[src/rtl/std_fifo_reader_pkg.sv]
// Shared sizing helpers for the FIFO reader and its skid buffer.
package std_fifo_reader_pkg;

  localparam int LATENCY_MIN = 0;
  localparam int LATENCY_MAX = 4;

  // Bits needed to represent v, never less than 1, so a one-entry buffer still has an index bit.
  function automatic int log2(input int v);
    int r;
    r = 1;
    for (int i = 1; i < 31; i++) begin
      if ((v >> i) != 0) r = i + 1;
    end
    return r;
  endfunction

  // One slot per in-flight pop plus one to keep streaming while the head word waits.
  function automatic int skid_depth(input int latency);
    return latency + 1;
  endfunction

  function automatic int skid_addr_width(input int depth);
    return log2(depth - 1);
  endfunction

endpackage

[src/rtl/std_fifo_reader_if.sv]
// FIFO-side and stream-side signals of the reader, bundled for port connection.
interface std_fifo_reader_if #(
  parameter int WIDTH   = 8,
  parameter int LATENCY = 1,
  parameter int CNT_W   = std_fifo_reader_pkg::skid_addr_width(
                            std_fifo_reader_pkg::skid_depth(LATENCY)) + 1
);
  logic             fifo_empty;
  logic [WIDTH-1:0] fifo_q;
  logic             fifo_pop;
  logic             out_valid;
  logic             out_ready;
  logic [WIDTH-1:0] out_data;
  logic [CNT_W-1:0] out_count;
  logic             busy;

  modport master (
    input  fifo_empty, fifo_q, out_ready,
    output fifo_pop, out_valid, out_data, out_count, busy
  );

  modport slave (
    output fifo_empty, fifo_q, out_ready,
    input  fifo_pop, out_valid, out_data, out_count, busy
  );
endinterface

[src/rtl/std_fifo_reader_skid.sv]
// Small register FIFO holding words that have landed but not yet been accepted downstream.
// Pointers carry a wrap bit and wrap explicitly at DEPTH-1, so DEPTH need not be a power of two.
module std_skid_buf
  import std_fifo_reader_pkg::*;
#(
  parameter int WIDTH = 8,
  parameter int DEPTH = 2,
  parameter int AW    = skid_addr_width(DEPTH)
) (
  input  logic             clk,
  input  logic             rst,
  input  logic             push_i,
  input  logic             pop_i,
  input  logic [WIDTH-1:0] d_i,
  output logic [WIDTH-1:0] q_o,
  output logic [AW:0]      count_o,
  output logic             full_o,
  output logic             empty_o
);
  localparam logic [AW-1:0] LAST_IDX = AW'(DEPTH - 1);

  logic [AW:0]      wr_q, wr_d, rd_q, rd_d, count_q, count_d;
  logic [WIDTH-1:0] mem_q [DEPTH];

  function automatic logic [AW:0] ptr_inc(input logic [AW:0] p);
    if (p[AW-1:0] == LAST_IDX) return {~p[AW], {AW{1'b0}}};
    return p + 1'b1;
  endfunction

  assign empty_o = (wr_q == rd_q);
  assign full_o  = (wr_q[AW-1:0] == rd_q[AW-1:0]) && (wr_q[AW] != rd_q[AW]);
  assign q_o     = mem_q[rd_q[AW-1:0]];
  assign count_o = count_q;

  // Pointer and occupancy next-state; push and pop together leave the count unchanged.
  always_comb begin
    wr_d    = push_i ? ptr_inc(wr_q) : wr_q;
    rd_d    = pop_i ? ptr_inc(rd_q) : rd_q;
    count_d = count_q;
    case ({push_i, pop_i})
      2'b10:   count_d = count_q + 1'b1;
      2'b01:   count_d = count_q - 1'b1;
      default: count_d = count_q;
    endcase
  end

  // Pointer/count registers with synchronous active-low reset.
  always_ff @(posedge clk) begin
    if (!rst) begin
      wr_q    <= '0;
      rd_q    <= '0;
      count_q <= '0;
    end else begin
      wr_q    <= wr_d;
      rd_q    <= rd_d;
      count_q <= count_d;
    end
  end

  // Storage is deliberately left out of reset.
  always_ff @(posedge clk) begin
    if (push_i) mem_q[wr_q[AW-1:0]] <= d_i;
  end

  // Simulation-only guard: reading an empty buffer means the credit logic is broken.
  always_ff @(posedge clk) begin
    if (rst) assert (!(pop_i && empty_o));
  end

endmodule

[src/rtl/std_fifo_reader.sv]
// Consumer-side companion to std_fifo: issues pops against a credit budget, absorbs the
// FIFO's pop-to-q latency, and re-presents the data as a registered valid/ready stream.
module std_fifo_reader
  import std_fifo_reader_pkg::*;
#(
  parameter int WIDTH           = 8,
  parameter int LATENCY         = 1,
  parameter int SKID_DEPTH      = skid_depth(LATENCY),
  parameter int SKID_ADDR_WIDTH = skid_addr_width(SKID_DEPTH)
) (
  input logic               clk,
  input logic               rst,
  std_fifo_reader_if.master bus
);
  localparam int CW = SKID_ADDR_WIDTH + 2;

  logic                     pop, land, deq, credit_ok;
  logic                     skid_full, skid_empty;
  logic [SKID_ADDR_WIDTH:0] count;
  logic [CW-1:0]            n_inflight, credit_sum;

  if (LATENCY > 0) begin : g_inflight
    logic [LATENCY-1:0] inflight_q, inflight_d;

    // Shift in this cycle's pop; the oldest bit marks fifo_q being valid now.
    always_comb inflight_d = LATENCY'({inflight_q, pop});

    // In-flight tracker register with synchronous active-low reset.
    always_ff @(posedge clk) begin
      if (!rst) inflight_q <= '0;
      else      inflight_q <= inflight_d;
    end

    assign land       = inflight_q[LATENCY-1];
    assign n_inflight = CW'($countones(inflight_q));
  end else begin : g_no_inflight
    assign land       = pop;
    assign n_inflight = '0;
  end

  // deq implies count >= 1, so the subtraction cannot wrap.
  assign deq        = !skid_empty && bus.out_ready;
  assign credit_sum = CW'(count) + n_inflight - CW'(deq);
  assign credit_ok  = credit_sum < CW'(SKID_DEPTH);
  assign pop        = rst && !bus.fifo_empty && credit_ok;

  std_skid_buf #(
    .WIDTH (WIDTH),
    .DEPTH (SKID_DEPTH),
    .AW    (SKID_ADDR_WIDTH)
  ) u_skid (
    .clk     (clk),
    .rst     (rst),
    .push_i  (land),
    .pop_i   (deq),
    .d_i     (bus.fifo_q),
    .q_o     (bus.out_data),
    .count_o (count),
    .full_o  (skid_full),
    .empty_o (skid_empty)
  );

  assign bus.fifo_pop  = pop;
  assign bus.out_valid = !skid_empty;
  assign bus.out_count = count;
  assign bus.busy      = (n_inflight != '0) || (count != '0);

  // Simulation-only guards: illegal latency, or a word landing with nowhere to go.
  always_ff @(posedge clk) begin
    if (rst) begin
      assert (LATENCY >= LATENCY_MIN && LATENCY <= LATENCY_MAX);
      assert (!(land && skid_full && !deq));
    end
  end

endmodule

[src/flat_wrapper.sv]
// flat-port wrapper written by rule: the top's interface ports become plain ports
module std_fifo_reader_flat import std_fifo_reader_pkg::*;
#(
  parameter int WIDTH           = 8,
  parameter int LATENCY         = 1,
  parameter int SKID_DEPTH      = skid_depth(LATENCY),
  parameter int SKID_ADDR_WIDTH = skid_addr_width(SKID_DEPTH)
)
  (clk, rst, bus_fifo_empty, bus_fifo_q, bus_out_ready, bus_fifo_pop, bus_out_valid, bus_out_data, bus_out_count, bus_busy);
  std_fifo_reader_if #(.WIDTH(WIDTH), .LATENCY(LATENCY)) bus_i ();
  input logic clk;
  input logic rst;
  input wire logic [$bits(bus_i.fifo_empty)-1:0] bus_fifo_empty;
  input wire logic [$bits(bus_i.fifo_q)-1:0] bus_fifo_q;
  input wire logic [$bits(bus_i.out_ready)-1:0] bus_out_ready;
  output wire logic [$bits(bus_i.fifo_pop)-1:0] bus_fifo_pop;
  output wire logic [$bits(bus_i.out_valid)-1:0] bus_out_valid;
  output wire logic [$bits(bus_i.out_data)-1:0] bus_out_data;
  output wire logic [$bits(bus_i.out_count)-1:0] bus_out_count;
  output wire logic [$bits(bus_i.busy)-1:0] bus_busy;
  assign bus_i.fifo_empty = bus_fifo_empty;
  assign bus_i.fifo_q = bus_fifo_q;
  assign bus_i.out_ready = bus_out_ready;
  assign bus_fifo_pop = bus_i.fifo_pop;
  assign bus_out_valid = bus_i.out_valid;
  assign bus_out_data = bus_i.out_data;
  assign bus_out_count = bus_i.out_count;
  assign bus_busy = bus_i.busy;
  std_fifo_reader #(.WIDTH(WIDTH), .LATENCY(LATENCY), .SKID_DEPTH(SKID_DEPTH), .SKID_ADDR_WIDTH(SKID_ADDR_WIDTH)) u_core (.clk(clk), .rst(rst), .bus(bus_i));
endmodule
[config.mk]
export PLATFORM = asap7
export DESIGN_NAME = std_fifo_reader_flat
export DESIGN_NICKNAME = d
export VERILOG_FILES = /design/src/rtl/std_fifo_reader_pkg.sv /design/src/rtl/std_fifo_reader_if.sv /design/src/rtl/std_fifo_reader_skid.sv /design/src/rtl/std_fifo_reader.sv /design/src/flat_wrapper.sv
export SDC_FILE = /design/constraint.sdc
export NUM_CORES = 1
export LEC_CHECK = 0
export BUFFER_PORTS_ARGS = -buffer_cell BUFx2_ASAP7_75t_R
export CAP_MARGIN = 20
export CORE_MARGIN = 1.2
export CORE_UTILIZATION = 55
export CORNER = WC
export DETAILED_ROUTE_END_ITERATION = 7
export PLACE_DENSITY = 0.78
export SYNTH_ARGS = -nofsm -noshare
export SYNTH_HDL_FRONTEND = slang
export SYNTH_HIERARCHICAL = 1
export SYNTH_MINIMUM_KEEP_SIZE = 0
export SYNTH_SLANG_ARGS = --single-unit
[constraint.sdc]
# times in ps, capacitances in fF
create_clock -name clk -period 660 [get_ports clk]
set_input_delay 198 -clock clk [delete_from_list [all_inputs] [get_ports clk]]
set_output_delay 198 -clock clk [all_outputs]
set_load 1 [all_outputs]
# == Yosys cells after proc, flatten, opt, wreduce, memory -nomap -nowiden ==
# Memories as Yosys holds them, arrays and structs flattened. A register that Yosys moved wholly into a read port is not among the register bits.
# Index checks and enable logic that the tools add are counted.
# totals
ff_bits,7
ramBits,16
inputBits,12
out_inout_bits,13
wordCells,36
memories,1
# op_classes
add_sub_neg,6
n_lt_le_gt_ge,1
eq_ne,3
n_mux,11
bitwise,2
reduce_logical,8
# mem_list
name,depth,word_bits,read_ports,rd_clocked_by_memory_dff,wr,line,source
u_core.u_skid.mem_q,2,8,1,1,1,std_fifo_reader_skid.sv:23,logic [WIDTH-1:0] mem_q [DEPTH];
# ops
op,count
two-way mux 2 bit,4
adder 2 x 1 -> 2 bit (second input constant),3
two-way mux 1 bit,6
one-hot mux 2 bit (2 select lines),1
nonzero test 2 bit,2
adder 2 x 1 -> 3 bit,1
logical AND 1 bit,3
less-than comparator 3 x 2 -> 1 bit (second input constant),1
subtractor 3 x 1 -> 3 bit,1
== test 2 x 1 -> 1 bit (second input constant),1
== test 2 bit,1
== test 2 bit (second input constant),1
zero test 1 bit,2
NOT 1 bit,2
subtractor 2 x 1 -> 2 bit (second input constant),1
logical OR 1 bit,1

# == Logic depth before layout (Yosys ltp) ==
# Gate-level depths: netlist (run 1).
# logic_depth
word_depth,6
depth_mapped,9
mapped_depth_nobuf,9

# == By module ==
# Netlist (run 1), hierarchy kept.
# modules_own_cells
module,n_inst,cells_per_inst,area_per_inst_um2,seq_area_each_um2
std_skid_buf,1,113,15.251,6.707
std_fifo_reader,1,14,2.070,0.292

# == Worst setup path after synthesis (run 1) ==
# OpenSTA, ideal clock, no wires.
# synth_timing
path_type,reg-to-output
startpoint,register u_core.u_skid.wr_q[0]
endpoint,output port bus_fifo_pop
t_arrival_ps,392.4
t_required_ps,462.0
slack_ps,69.6
path_stages_with_launch,8
path_cell_list,DFFHQNx1 -> XNOR2x2 -> AND2x2 -> INVx1 -> NAND2x1 -> OA211x2 -> OA211x2 -> BUFx6f
# synth_between
elab_chain_len,6
# synth_rtl
item,line,source
"start, declared",std_fifo_reader_skid.sv:22,"logic [AW:0] wr_q, wr_d, rd_q, rd_d, count_q, count_d;"
"start signal, assigned",std_fifo_reader_skid.sv:54,wr_q <= wr_d;
== test 2 bit,std_fifo_reader_skid.sv:30,assign empty_o = (wr_q == rd_q);
net u_core.skid_empty,std_fifo_reader.sv:18,"logic skid_full, skid_empty;"
zero test 1 bit,--,
net bus_out_valid,flat_wrapper.sv:17,output wire logic [$bits(bus_i.out_valid)-1:0] bus_out_valid;
logical AND 1 bit,std_fifo_reader.sv:42,assign deq = !skid_empty && bus.out_ready;
subtractor 3 x 1 -> 3 bit,std_fifo_reader.sv:43,assign credit_sum = CW'(count) + n_inflight - CW'(deq);
less-than comparator 3 x 2 -> 1 bit,std_fifo_reader.sv:44,assign credit_ok = credit_sum < CW'(SKID_DEPTH);
logical AND 1 bit,std_fifo_reader.sv:45,assign pop = rst && !bus.fifo_empty && credit_ok;
"end, declared",flat_wrapper.sv:16,output wire logic [$bits(bus_i.fifo_pop)-1:0] bus_fifo_pop;
# The timed path passes the listed nets, and every way through them passes these cells.

# == Final worst setup path (run 1) ==
# layout_timing
startpoint,register u_core.u_skid.rd_q[1]
endpoint,output port bus_fifo_pop
# layout_between
elab_chain_len,6
# layout_rtl
item,line,source
"start, declared",std_fifo_reader_skid.sv:22,
"start signal, assigned",std_fifo_reader_skid.sv:55,rd_q <= rd_d;
== test 2 bit,std_fifo_reader_skid.sv:30,
net u_core.skid_empty,std_fifo_reader.sv:18,
zero test 1 bit,std_fifo_reader.sv:42,
logical AND 1 bit,std_fifo_reader.sv:42,
subtractor 3 x 1 -> 3 bit,std_fifo_reader.sv:43,
less-than comparator 3 x 2 -> 1 bit,std_fifo_reader.sv:44,
logical AND 1 bit,std_fifo_reader.sv:45,
# The timed path passes the listed nets, and every way through them passes these cells.

==> results.json, run 1 <==
{
  "via_per_inst": 5.31,
  "cp-end-kind": "primary output",
  "hp-class": "reg2reg",
  "fp.dieW_microns": 7.97,
  "post-route-drc-count": 0,
  "final_cells": 192,
  "p_leak_uw": 0.224,
  "crit_type": "reg2out",
  "dr.pass1.iters": 2,
  "cts_buffer_depth": 2,
  "cts_sinks": 24,
  "clk_pin_slew_ps": 66,
  "dieArea_sq_um": 63.5,
  "numCtsBuffers": 3,
  "crit_path_top_delay_cell": "DFFHQNx1",
  "io_pins": 25,
  "cap_violations": 0,
  "core_sq_um": 29.7,
  "max_stage_delay_ps": 97,
  "nets": 165,
  "hold_ws_ps": 98.4,
  "wl_per_cell_microns": 1.23,
  "finalMaxSlewViolations": 0,
  "final_common_cell": "BUFx2",
  "area_delta_synth_final_pct": 16.4,
  "relSlewSlack": 0.335,
  "setup_viol": 0,
  "avgSynthCellArea_sq_um": 0.137,
  "num_antenna_cells": 0,
  "clk_latency_ps": 75,
  "hold_viol": 0,
  "final_core_util": 0.668,
  "grt_max_degree": 18,
  "grt_pass1_vias": 1069,
  "netlist_area_sq_um": 17.1,
  "rows": 20,
  "htreeDepth": 1,
  "worst-path-max-fanout": 4,
  "synth_fp_nets": 137,
  "grt.overflow.total": 0,
  "ir_drop_v": 0.00464,
  "wl_m3_microns": 108,
  "cts_resized": 0,
  "cts_tree": "built",
  "layout_common_cells": "32 x BUFx2, 24 x DFFHQNx1, 18 x NAND2x1, 16 x OA21x2, 12 x INVx1",
  "vias": 1019,
  "cp_cell_sequence": "XNOR2x2 > AND2x2 > INVx1 > NAND2x1 > OA211x2 > OA211x2 > BUFx2",
  "crit_required_ps": 462,
  "gp_congestion": 0.452,
  "p_total_uw": 183,
  "wl_m2_microns": 89,
  "setup.worst_path.start_class": "flop",
  "period_minus_slack_ps": 646,
  "placed_cells": 184,
  "initial_core_util": 0.574,
  "wl_m4_microns": 19,
  "grt_pass1_wl_microns": 409,
  "hpwlAfterDp_microns": 175,
  "worst_pin_slew_ps": 213,
  "wirelength_microns": 237,
  "fmaxAchievable_ghz": 1.55,
  "netlist_instances": 125,
  "period_share": 0.979,
  "root_buffer": "BUFx2",
  "ant_nets": 0,
  "io_buffers": 24,
  "cpMostUsedCell": "OA211x2",
  "drtIter0Drc": 18,
  "arrival_ps": 448,
  "grt_use_total": 0.0510,
  "fin_skew_ps": 8.06,
  "yosysWarnings": 34,
  "outcome": "finished clean",
  "p_per_area_nw_per_um2": 9230,
  "die_h_microns": 7.97,
  "drive_gt1_frac": 0.493
}
[power by group]
part	total, uW	internal [uW]	switching, uW	leakage (uW)
Clock	14.8	4.25	10.5	0.00389
Sequential	77.3	62.8	14.4	0.0708
Combinational	91.3	55.7	35.5	0.149
Total	183	123	60.4	0.224
[worst max-delay path, delay by kind of cell (launching register included)]
family | cells | cell delay [ps]
and+or+nand+nor | 2 | 56
buffers and inverters | 2 | 50
xor gates and xnor gates | 1 | 59
AOI/OAI and AO/OA | 2 | 110
DFF | 1 | 97
[routing by layer]
| layer | up-vias | global-route usage | share of wire |
|---|---|---|---|
| M1 | 447 | - | - |
| M2 | 514 | 0.102 | 0.38 |
| M3 | 38 | 0.0964 | 0.46 |
| M4 | 20 | 0.0217 | 0.080 |
| M5 | 0 | 0.0320 | 0.084 |
| M6 | 0 | 0 | 0 |
| M7 | - | 0 | 0 |
[stage by stage]
step	TNS, ps	instance area [sq um]	setup slack, ps
2_1_floorplan	0	17.1	72.3
3_3_place_gp	0	19.3	45.9
3_5_place_dp	0	19.3	45.1
4_1_cts	0	19.7	6.78
5_1_grt	-0.565	19.9	-0.565
6_report	0	19.9	13.7
[what timing repair did]
| action | in CTS | in global routing |
|---|---|---|
| hold buffers | 0 | 0 |
| endpoints found under the setup margin | 1 | 1 |
| cloned | 0 | 0 |
| setup buffers | 2 | 2 |
| pin swaps | 0 | 1 |
[final timing paths]
path | startpoint | endpoint | slack, ps | depth (start not counted)
setup / recovery | u_core/u_skid/rd_q[1] | bus_fifo_pop | 14 | 7
hold / removal | u_core/u_skid/mem_q[0][7] | u_core/u_skid/mem_q[0][7] | 98 | 2
setup reg to reg | u_core/u_skid/rd_q[1] | u_core/u_skid/count_o[1] | 245 | 9
hold reg to reg | u_core/u_skid/mem_q[0][7] | u_core/u_skid/mem_q[0][7] | 98 | 2
[state kept, by name, indices dropped and copies added (netlist names), named ones only]
name	flops
u_core/u_skid/mem_q	16
u_core/u_skid/count_o	2
u_core/u_skid/rd_q	2
u_core/u_skid/wr_q	2
u_core/g_inflight.inflight_q	1
[final cells by class]
type	instances	area, sq um
Inverter	16	1.30
Clock buffer	3	0.219
Multi-Input combinational cell	79	8.00
Sequential cell	24	7.00
Fill cell	154	9.87
Timing Repair Buffer	29	2.11
Clock inverter	1	0.0729
Tap cell	40	1.17
Note: power is estimated with default switching activity, not from simulation.
==> inputs of run 2 (changes only) <==
- ABC_AREA: unset -> 1
==> results.json, run 2 <==
{
  "die_h_microns": 7.94,
  "p_leak_uw": 0.213,
  "placement.cell_area_sq_um": 19.0,
  "cts_resized": 0,
  "final_core_util": 0.692,
  "netlist_instances": 132,
  "fp.dieW_microns": 7.94,
  "hp-class": "reg2reg",
  "grt.overflow.total": 0,
  "grt_pass1_vias": 1119,
  "num_antenna_cells": 0,
  "critPathLaunch": "u_core/u_skid/rd_q[0]",
  "wl_m4_microns": 19,
  "vias": 1120,
  "cts_buffer_depth": 2,
  "period_minus_slack_ps": 613,
  "ir_drop_v": 0.00457,
  "rows": 19,
  "io_pins": 25,
  "hpwlAfterDp_microns": 203,
  "area_delta_synth_final_pct": 14.5,
  "cp_cell_sequence": "XOR2x2 > NOR2x1 > INVx4 > NAND2x2 > AOI21x1 > NAND2x2 > NOR2x1 > BUFx2",
  "numCtsBuffers": 3,
  "gp_congestion": 0.493,
  "grt_pass1_wl_microns": 465,
  "via_per_inst": 5.80,
  "post-route-drc-count": 0,
  "grt_max_degree": 19,
  "htreeDepth": 1,
  "finalMaxSlewViolations": 0,
  "netlist_area_sq_um": 16.9,
  "initial_core_util": 0.604,
  "dp_worst_setup_slack_ps": 99.2,
  "final_common_cell": "BUFx2",
  "rsz0062_at_grt": "no",
  "synth_fp_nets": 144,
  "cts_setup_buffers": 0,
  "crit_path_top_delay_cell": "DFFHQNx1",
  "cts_hold_buf": 0,
  "worst_pin_slew_ps": 222,
  "dieArea_sq_um": 63.1,
  "fillers": 162,
  "wl_per_cell_microns": 1.40,
  "regToRegStartpoint": "u_core/u_skid/rd_q[0]",
  "grt_use_total": 0.0575,
  "fmaxAchievable_ghz": 1.63,
  "arrival_ps": 415,
  "relSlewSlack": 0.305,
  "cpLargestDelayFamily": "flip-flops",
  "cp-end-kind": "primary output",
  "cts_sinks": 24,
  "avgSynthCellArea_sq_um": 0.128,
  "holdCritStartpoint": "u_core/u_skid/mem_q[0][7]",
  "crit_type": "reg2out",
  "nets": 168,
  "clk_pin_slew_ps": 63,
  "setup_viol": 0,
  "crit_required_ps": 462,
  "wl_m2_microns": 108,
  "max_stage_delay_ps": 116,
  "worst-path-max-fanout": 5,
  "cp.depth": 8,
  "postLayoutCellArea_sq_um": 19.3,
  "setup-tns-final_ps": 0,
  "cts_tree": "built",
  "clk_latency_ps": 72,
  "core_sq_um": 28.0,
  "fin_ws_ps": 47.4,
  "drtIter0Drc": 10,
  "io_buffers": 24,
  "largest_reg_flops": 16,
  "root_buffer": "BUFx2",
  "period_share": 0.928,
  "setup.worst_path.start_class": "flop",
  "dr.pass1.iters": 4,
  "wirelength_microns": 271,
  "ff2ff_path_depth": 10,
  "hold_viol": 0,
  "yosysWarnings": 34,
  "drive_gt1_frac": 0.342,
  "ff2ff_setup_slack_ps": 214,
  "layout_common_cells": "28 x BUFx2, 24 x DFFHQNx1, 16 x AO21x1, 15 x INVx1",
  "ant_nets": 0,
  "crit_buf_inv": 2,
  "cap_violations": 0,
  "p_per_area_nw_per_um2": 8230,
  "wl_m3_microns": 129,
  "holdPathStages": 2,
  "outcome": "finished clean",
  "fin_skew_ps": 6.40
}
==> run 2: per-stage QoR <==
step                      hold slack, ps  instances  total power, uW
final                               96.2        193              159
after global routing                97.3        193              166
after CTS                           96.1        193              160
after detailed placement            96.4        189              145
after global placement              96.1        189              144
after floorplan                     94.4        132              129
==> run 2: worst paths after layout <==
check / end
setup / recovery: bus_fifo_pop
hold / removal: u_core/u_skid/mem_q[0][7]
setup reg to reg: u_core/u_skid/count_o[1]
hold reg to reg: u_core/u_skid/mem_q[0][7]
==> run 2: area by class of cell <==
class | instances | area (sq um) | area share
clock buffers | 4 | 0.335 | 0.0173
inverters | 18 | 0.860 | 0.0445
multi-input cells | 84 | 8.22 | 0.425
flip-flops and latches | 24 | 7.00 | 0.362
well taps | 38 | 1.11 | 0.0573
repair buffers | 25 | 1.82 | 0.0942
==> run 2: worst min-delay path, cell delays in order, from the launching register on <==
cell	delay [ps]
DFFHQNx1	81
INVx1	15
AO21x1	31
==> run 2: power by group <==
group | total (uW) | internal (uW) | switching [uW]
combinational | 71.7 | 39.3 | 32.3
clock | 15.9 | 5.82 | 10.0
sequential | 71.7 | 60.6 | 11.1
total | 159 | 106 | 53.4
==> run 2: per-layer routing <==
metal	vias to the layer above	GRT usage	part of all wire
M2	590	0.125	0.40
M3	46	0.114	0.48
M7	-	0	0
M1	465	-	-
M5	0	0.0189	0.048
M4	19	0.0219	0.070
M6	0	0	0
==> inputs of run 3 (changes only) <==
- CORE_UTILIZATION: 55 -> 59
- PLACE_DENSITY: 0.78 -> 0.83
- clock period: 660 -> 790 ps (I/O delays scaled with it)
==> results.json, run 3 (same netlist as run 2, synthesis figures left out) <==
{
  "outcome": "finished clean",
  "fp.dieW_microns": 7.75,
  "wl_per_cell_microns": 1.45,
  "htreeDepth": 1,
  "grt_use_total": 0.0621,
  "crit_required_ps": 553,
  "cap_violations": 0,
  "cts_buffer_depth": 2,
  "final_cells": 193,
  "rows": 19,
  "power.internal_uw": 88.3,
  "relSlewSlack": 0.321,
  "hpwlAfterDp_microns": 208,
  "worst-path-max-fanout": 5,
  "wl_m4_microns": 17,
  "setup-tns-final_ps": 0,
  "wirelength_microns": 279,
  "initial_core_util": 0.622,
  "final_core_util": 0.713,
  "finalMaxSlewViolations": 0,
  "cts_setup_buffers": 0,
  "fmaxAchievable_ghz": 1.53,
  "io_buffers": 24,
  "switching_power_uw": 45.2,
  "numCtsBuffers": 3,
  "ff2ff_setup_slack_ps": 342,
  "clk_pin_slew_ps": 63,
  "seqPwrFrac": 0.448,
  "cts_resized": 0,
  "die_h_microns": 7.75,
  "num_antenna_cells": 0,
  "rsz0062_at_grt": "no",
  "grt_max_degree": 19,
  "switching_share": 0.338,
  "final_common_cell": "BUFx2",
  "ant_nets": 0,
  "p_total_uw": 134,
  "setup_viol": 0,
  "wl_m2_microns": 107,
  "grt_pass1_vias": 1138,
  "dieArea_sq_um": 60.1,
  "clk_latency_ps": 73,
  "setup.worst_path.start_class": "flop",
  "crit_type": "reg2out",
  "via_per_inst": 5.89,
  "hold_viol": 0,
  "holdCritStartpoint": "u_core/u_skid/mem_q[0][7]",
  "largest_reg_flops": 16,
  "regToRegStartpoint": "u_core/u_skid/rd_q[0]",
  "grt.overflow.total": 0,
  "gp_congestion": 0.457,
  "hold_ws_ps": 96.4,
  "cts_tree": "built",
  "drtIter0Drc": 33,
  "p_per_area_nw_per_um2": 6910,
  "fin_skew_ps": 6.83,
  "core_sq_um": 27.1,
  "reg2reg_to": "u_core/u_skid/count_o[1]",
  "io_pins": 25,
  "holdPathStages": 2,
  "hp-class": "reg2reg",
  "grt_pass1_wl_microns": 471,
  "placed_cells": 189,
  "cts_hold_buf": 0,
  "root_buffer": "BUFx2",
  "area_delta_synth_final_pct": 14.5,
  "clkPwrFrac": 0.100,
  "period_minus_slack_ps": 655,
  "nets": 168,
  "vias": 1136,
  "cp-end-kind": "primary output",
  "drive_gt1_frac": 0.342,
  "post-route-drc-count": 0,
  "period_share": 0.829,
  "ir_drop_v": 0.00341,
  "worst_pin_slew_ps": 217,
  "dr.pass1.iters": 2,
  "ff2ff_path_depth": 10,
  "cts_sinks": 24,
  "whs_endpoint": "u_core/u_skid/mem_q[0][7]",
  "wl_m3_microns": 141,
  "p_leak_uw": 0.213,
  "p_comb_frac": 0.452,
  "layout_common_cells": "28 x BUFx2, 24 x DFFHQNx1, 16 x AO21x1, 15 x INVx1",
  "arrival_ps": 418
}
==> run 3: worst max-delay path by stage <==
stage                                     start           end
after detailed placement                    rst  bus_fifo_pop
after CTS                 u_core/u_skid/rd_q[0]  bus_fifo_pop
after floorplan                   bus_out_ready  bus_fifo_pop
final                     u_core/u_skid/rd_q[0]  bus_fifo_pop
after global placement                      rst  bus_fifo_pop
after global routing      u_core/u_skid/rd_q[0]  bus_fifo_pop
==> run 3: final cells by class <==
type / instances / area [sq um]
multi-input combinational: 84 / 8.22
fill: 157 / 7.80
sequential: 24 / 7.00
timing repair buffer: 25 / 1.82
tap: 38 / 1.11
inverter: 18 / 0.860
clock buffer: 4 / 0.335
==> run 3: power by group through the flow <==
stage | Sequential (uW) | Clock, uW | Combinational, uW
final | 60.0 | 13.3 | 60.5
after global routing | 61.0 | 14.1 | 64.2
after CTS | 60.0 | 13.1 | 60.9
after detailed placement | 61.4 | 0 | 60.5
after global placement | 61.0 | 0 | 59.1
after floorplan | 59.3 | 0 | 48.8
==> run 3: stage by stage <==
step	area, sq um	setup slack (ps)
global route	19.3	115
global placement	19.0	155
finish	19.3	135
CTS	19.3	136
floorplan	16.9	224
detailed placement	19.0	149
==> run 3: critical path: stages (launching register included) <==
cell      delay (ps)
DFFHQNx1         117
XOR2x2            53
NOR2x1            27
INVx4             17
NAND2x2           27
AOI21x1           28
NAND2x2           26
NOR2x1            17
BUFx2             32
==> run 3: routing by layer <==
layer / GRT usage / share of wire
M7: 0 / 0
M2: 0.126 / 0.38
M4: 0.0203 / 0.061
M3: 0.129 / 0.51
M5: 0.0259 / 0.047
M6: 0 / 0
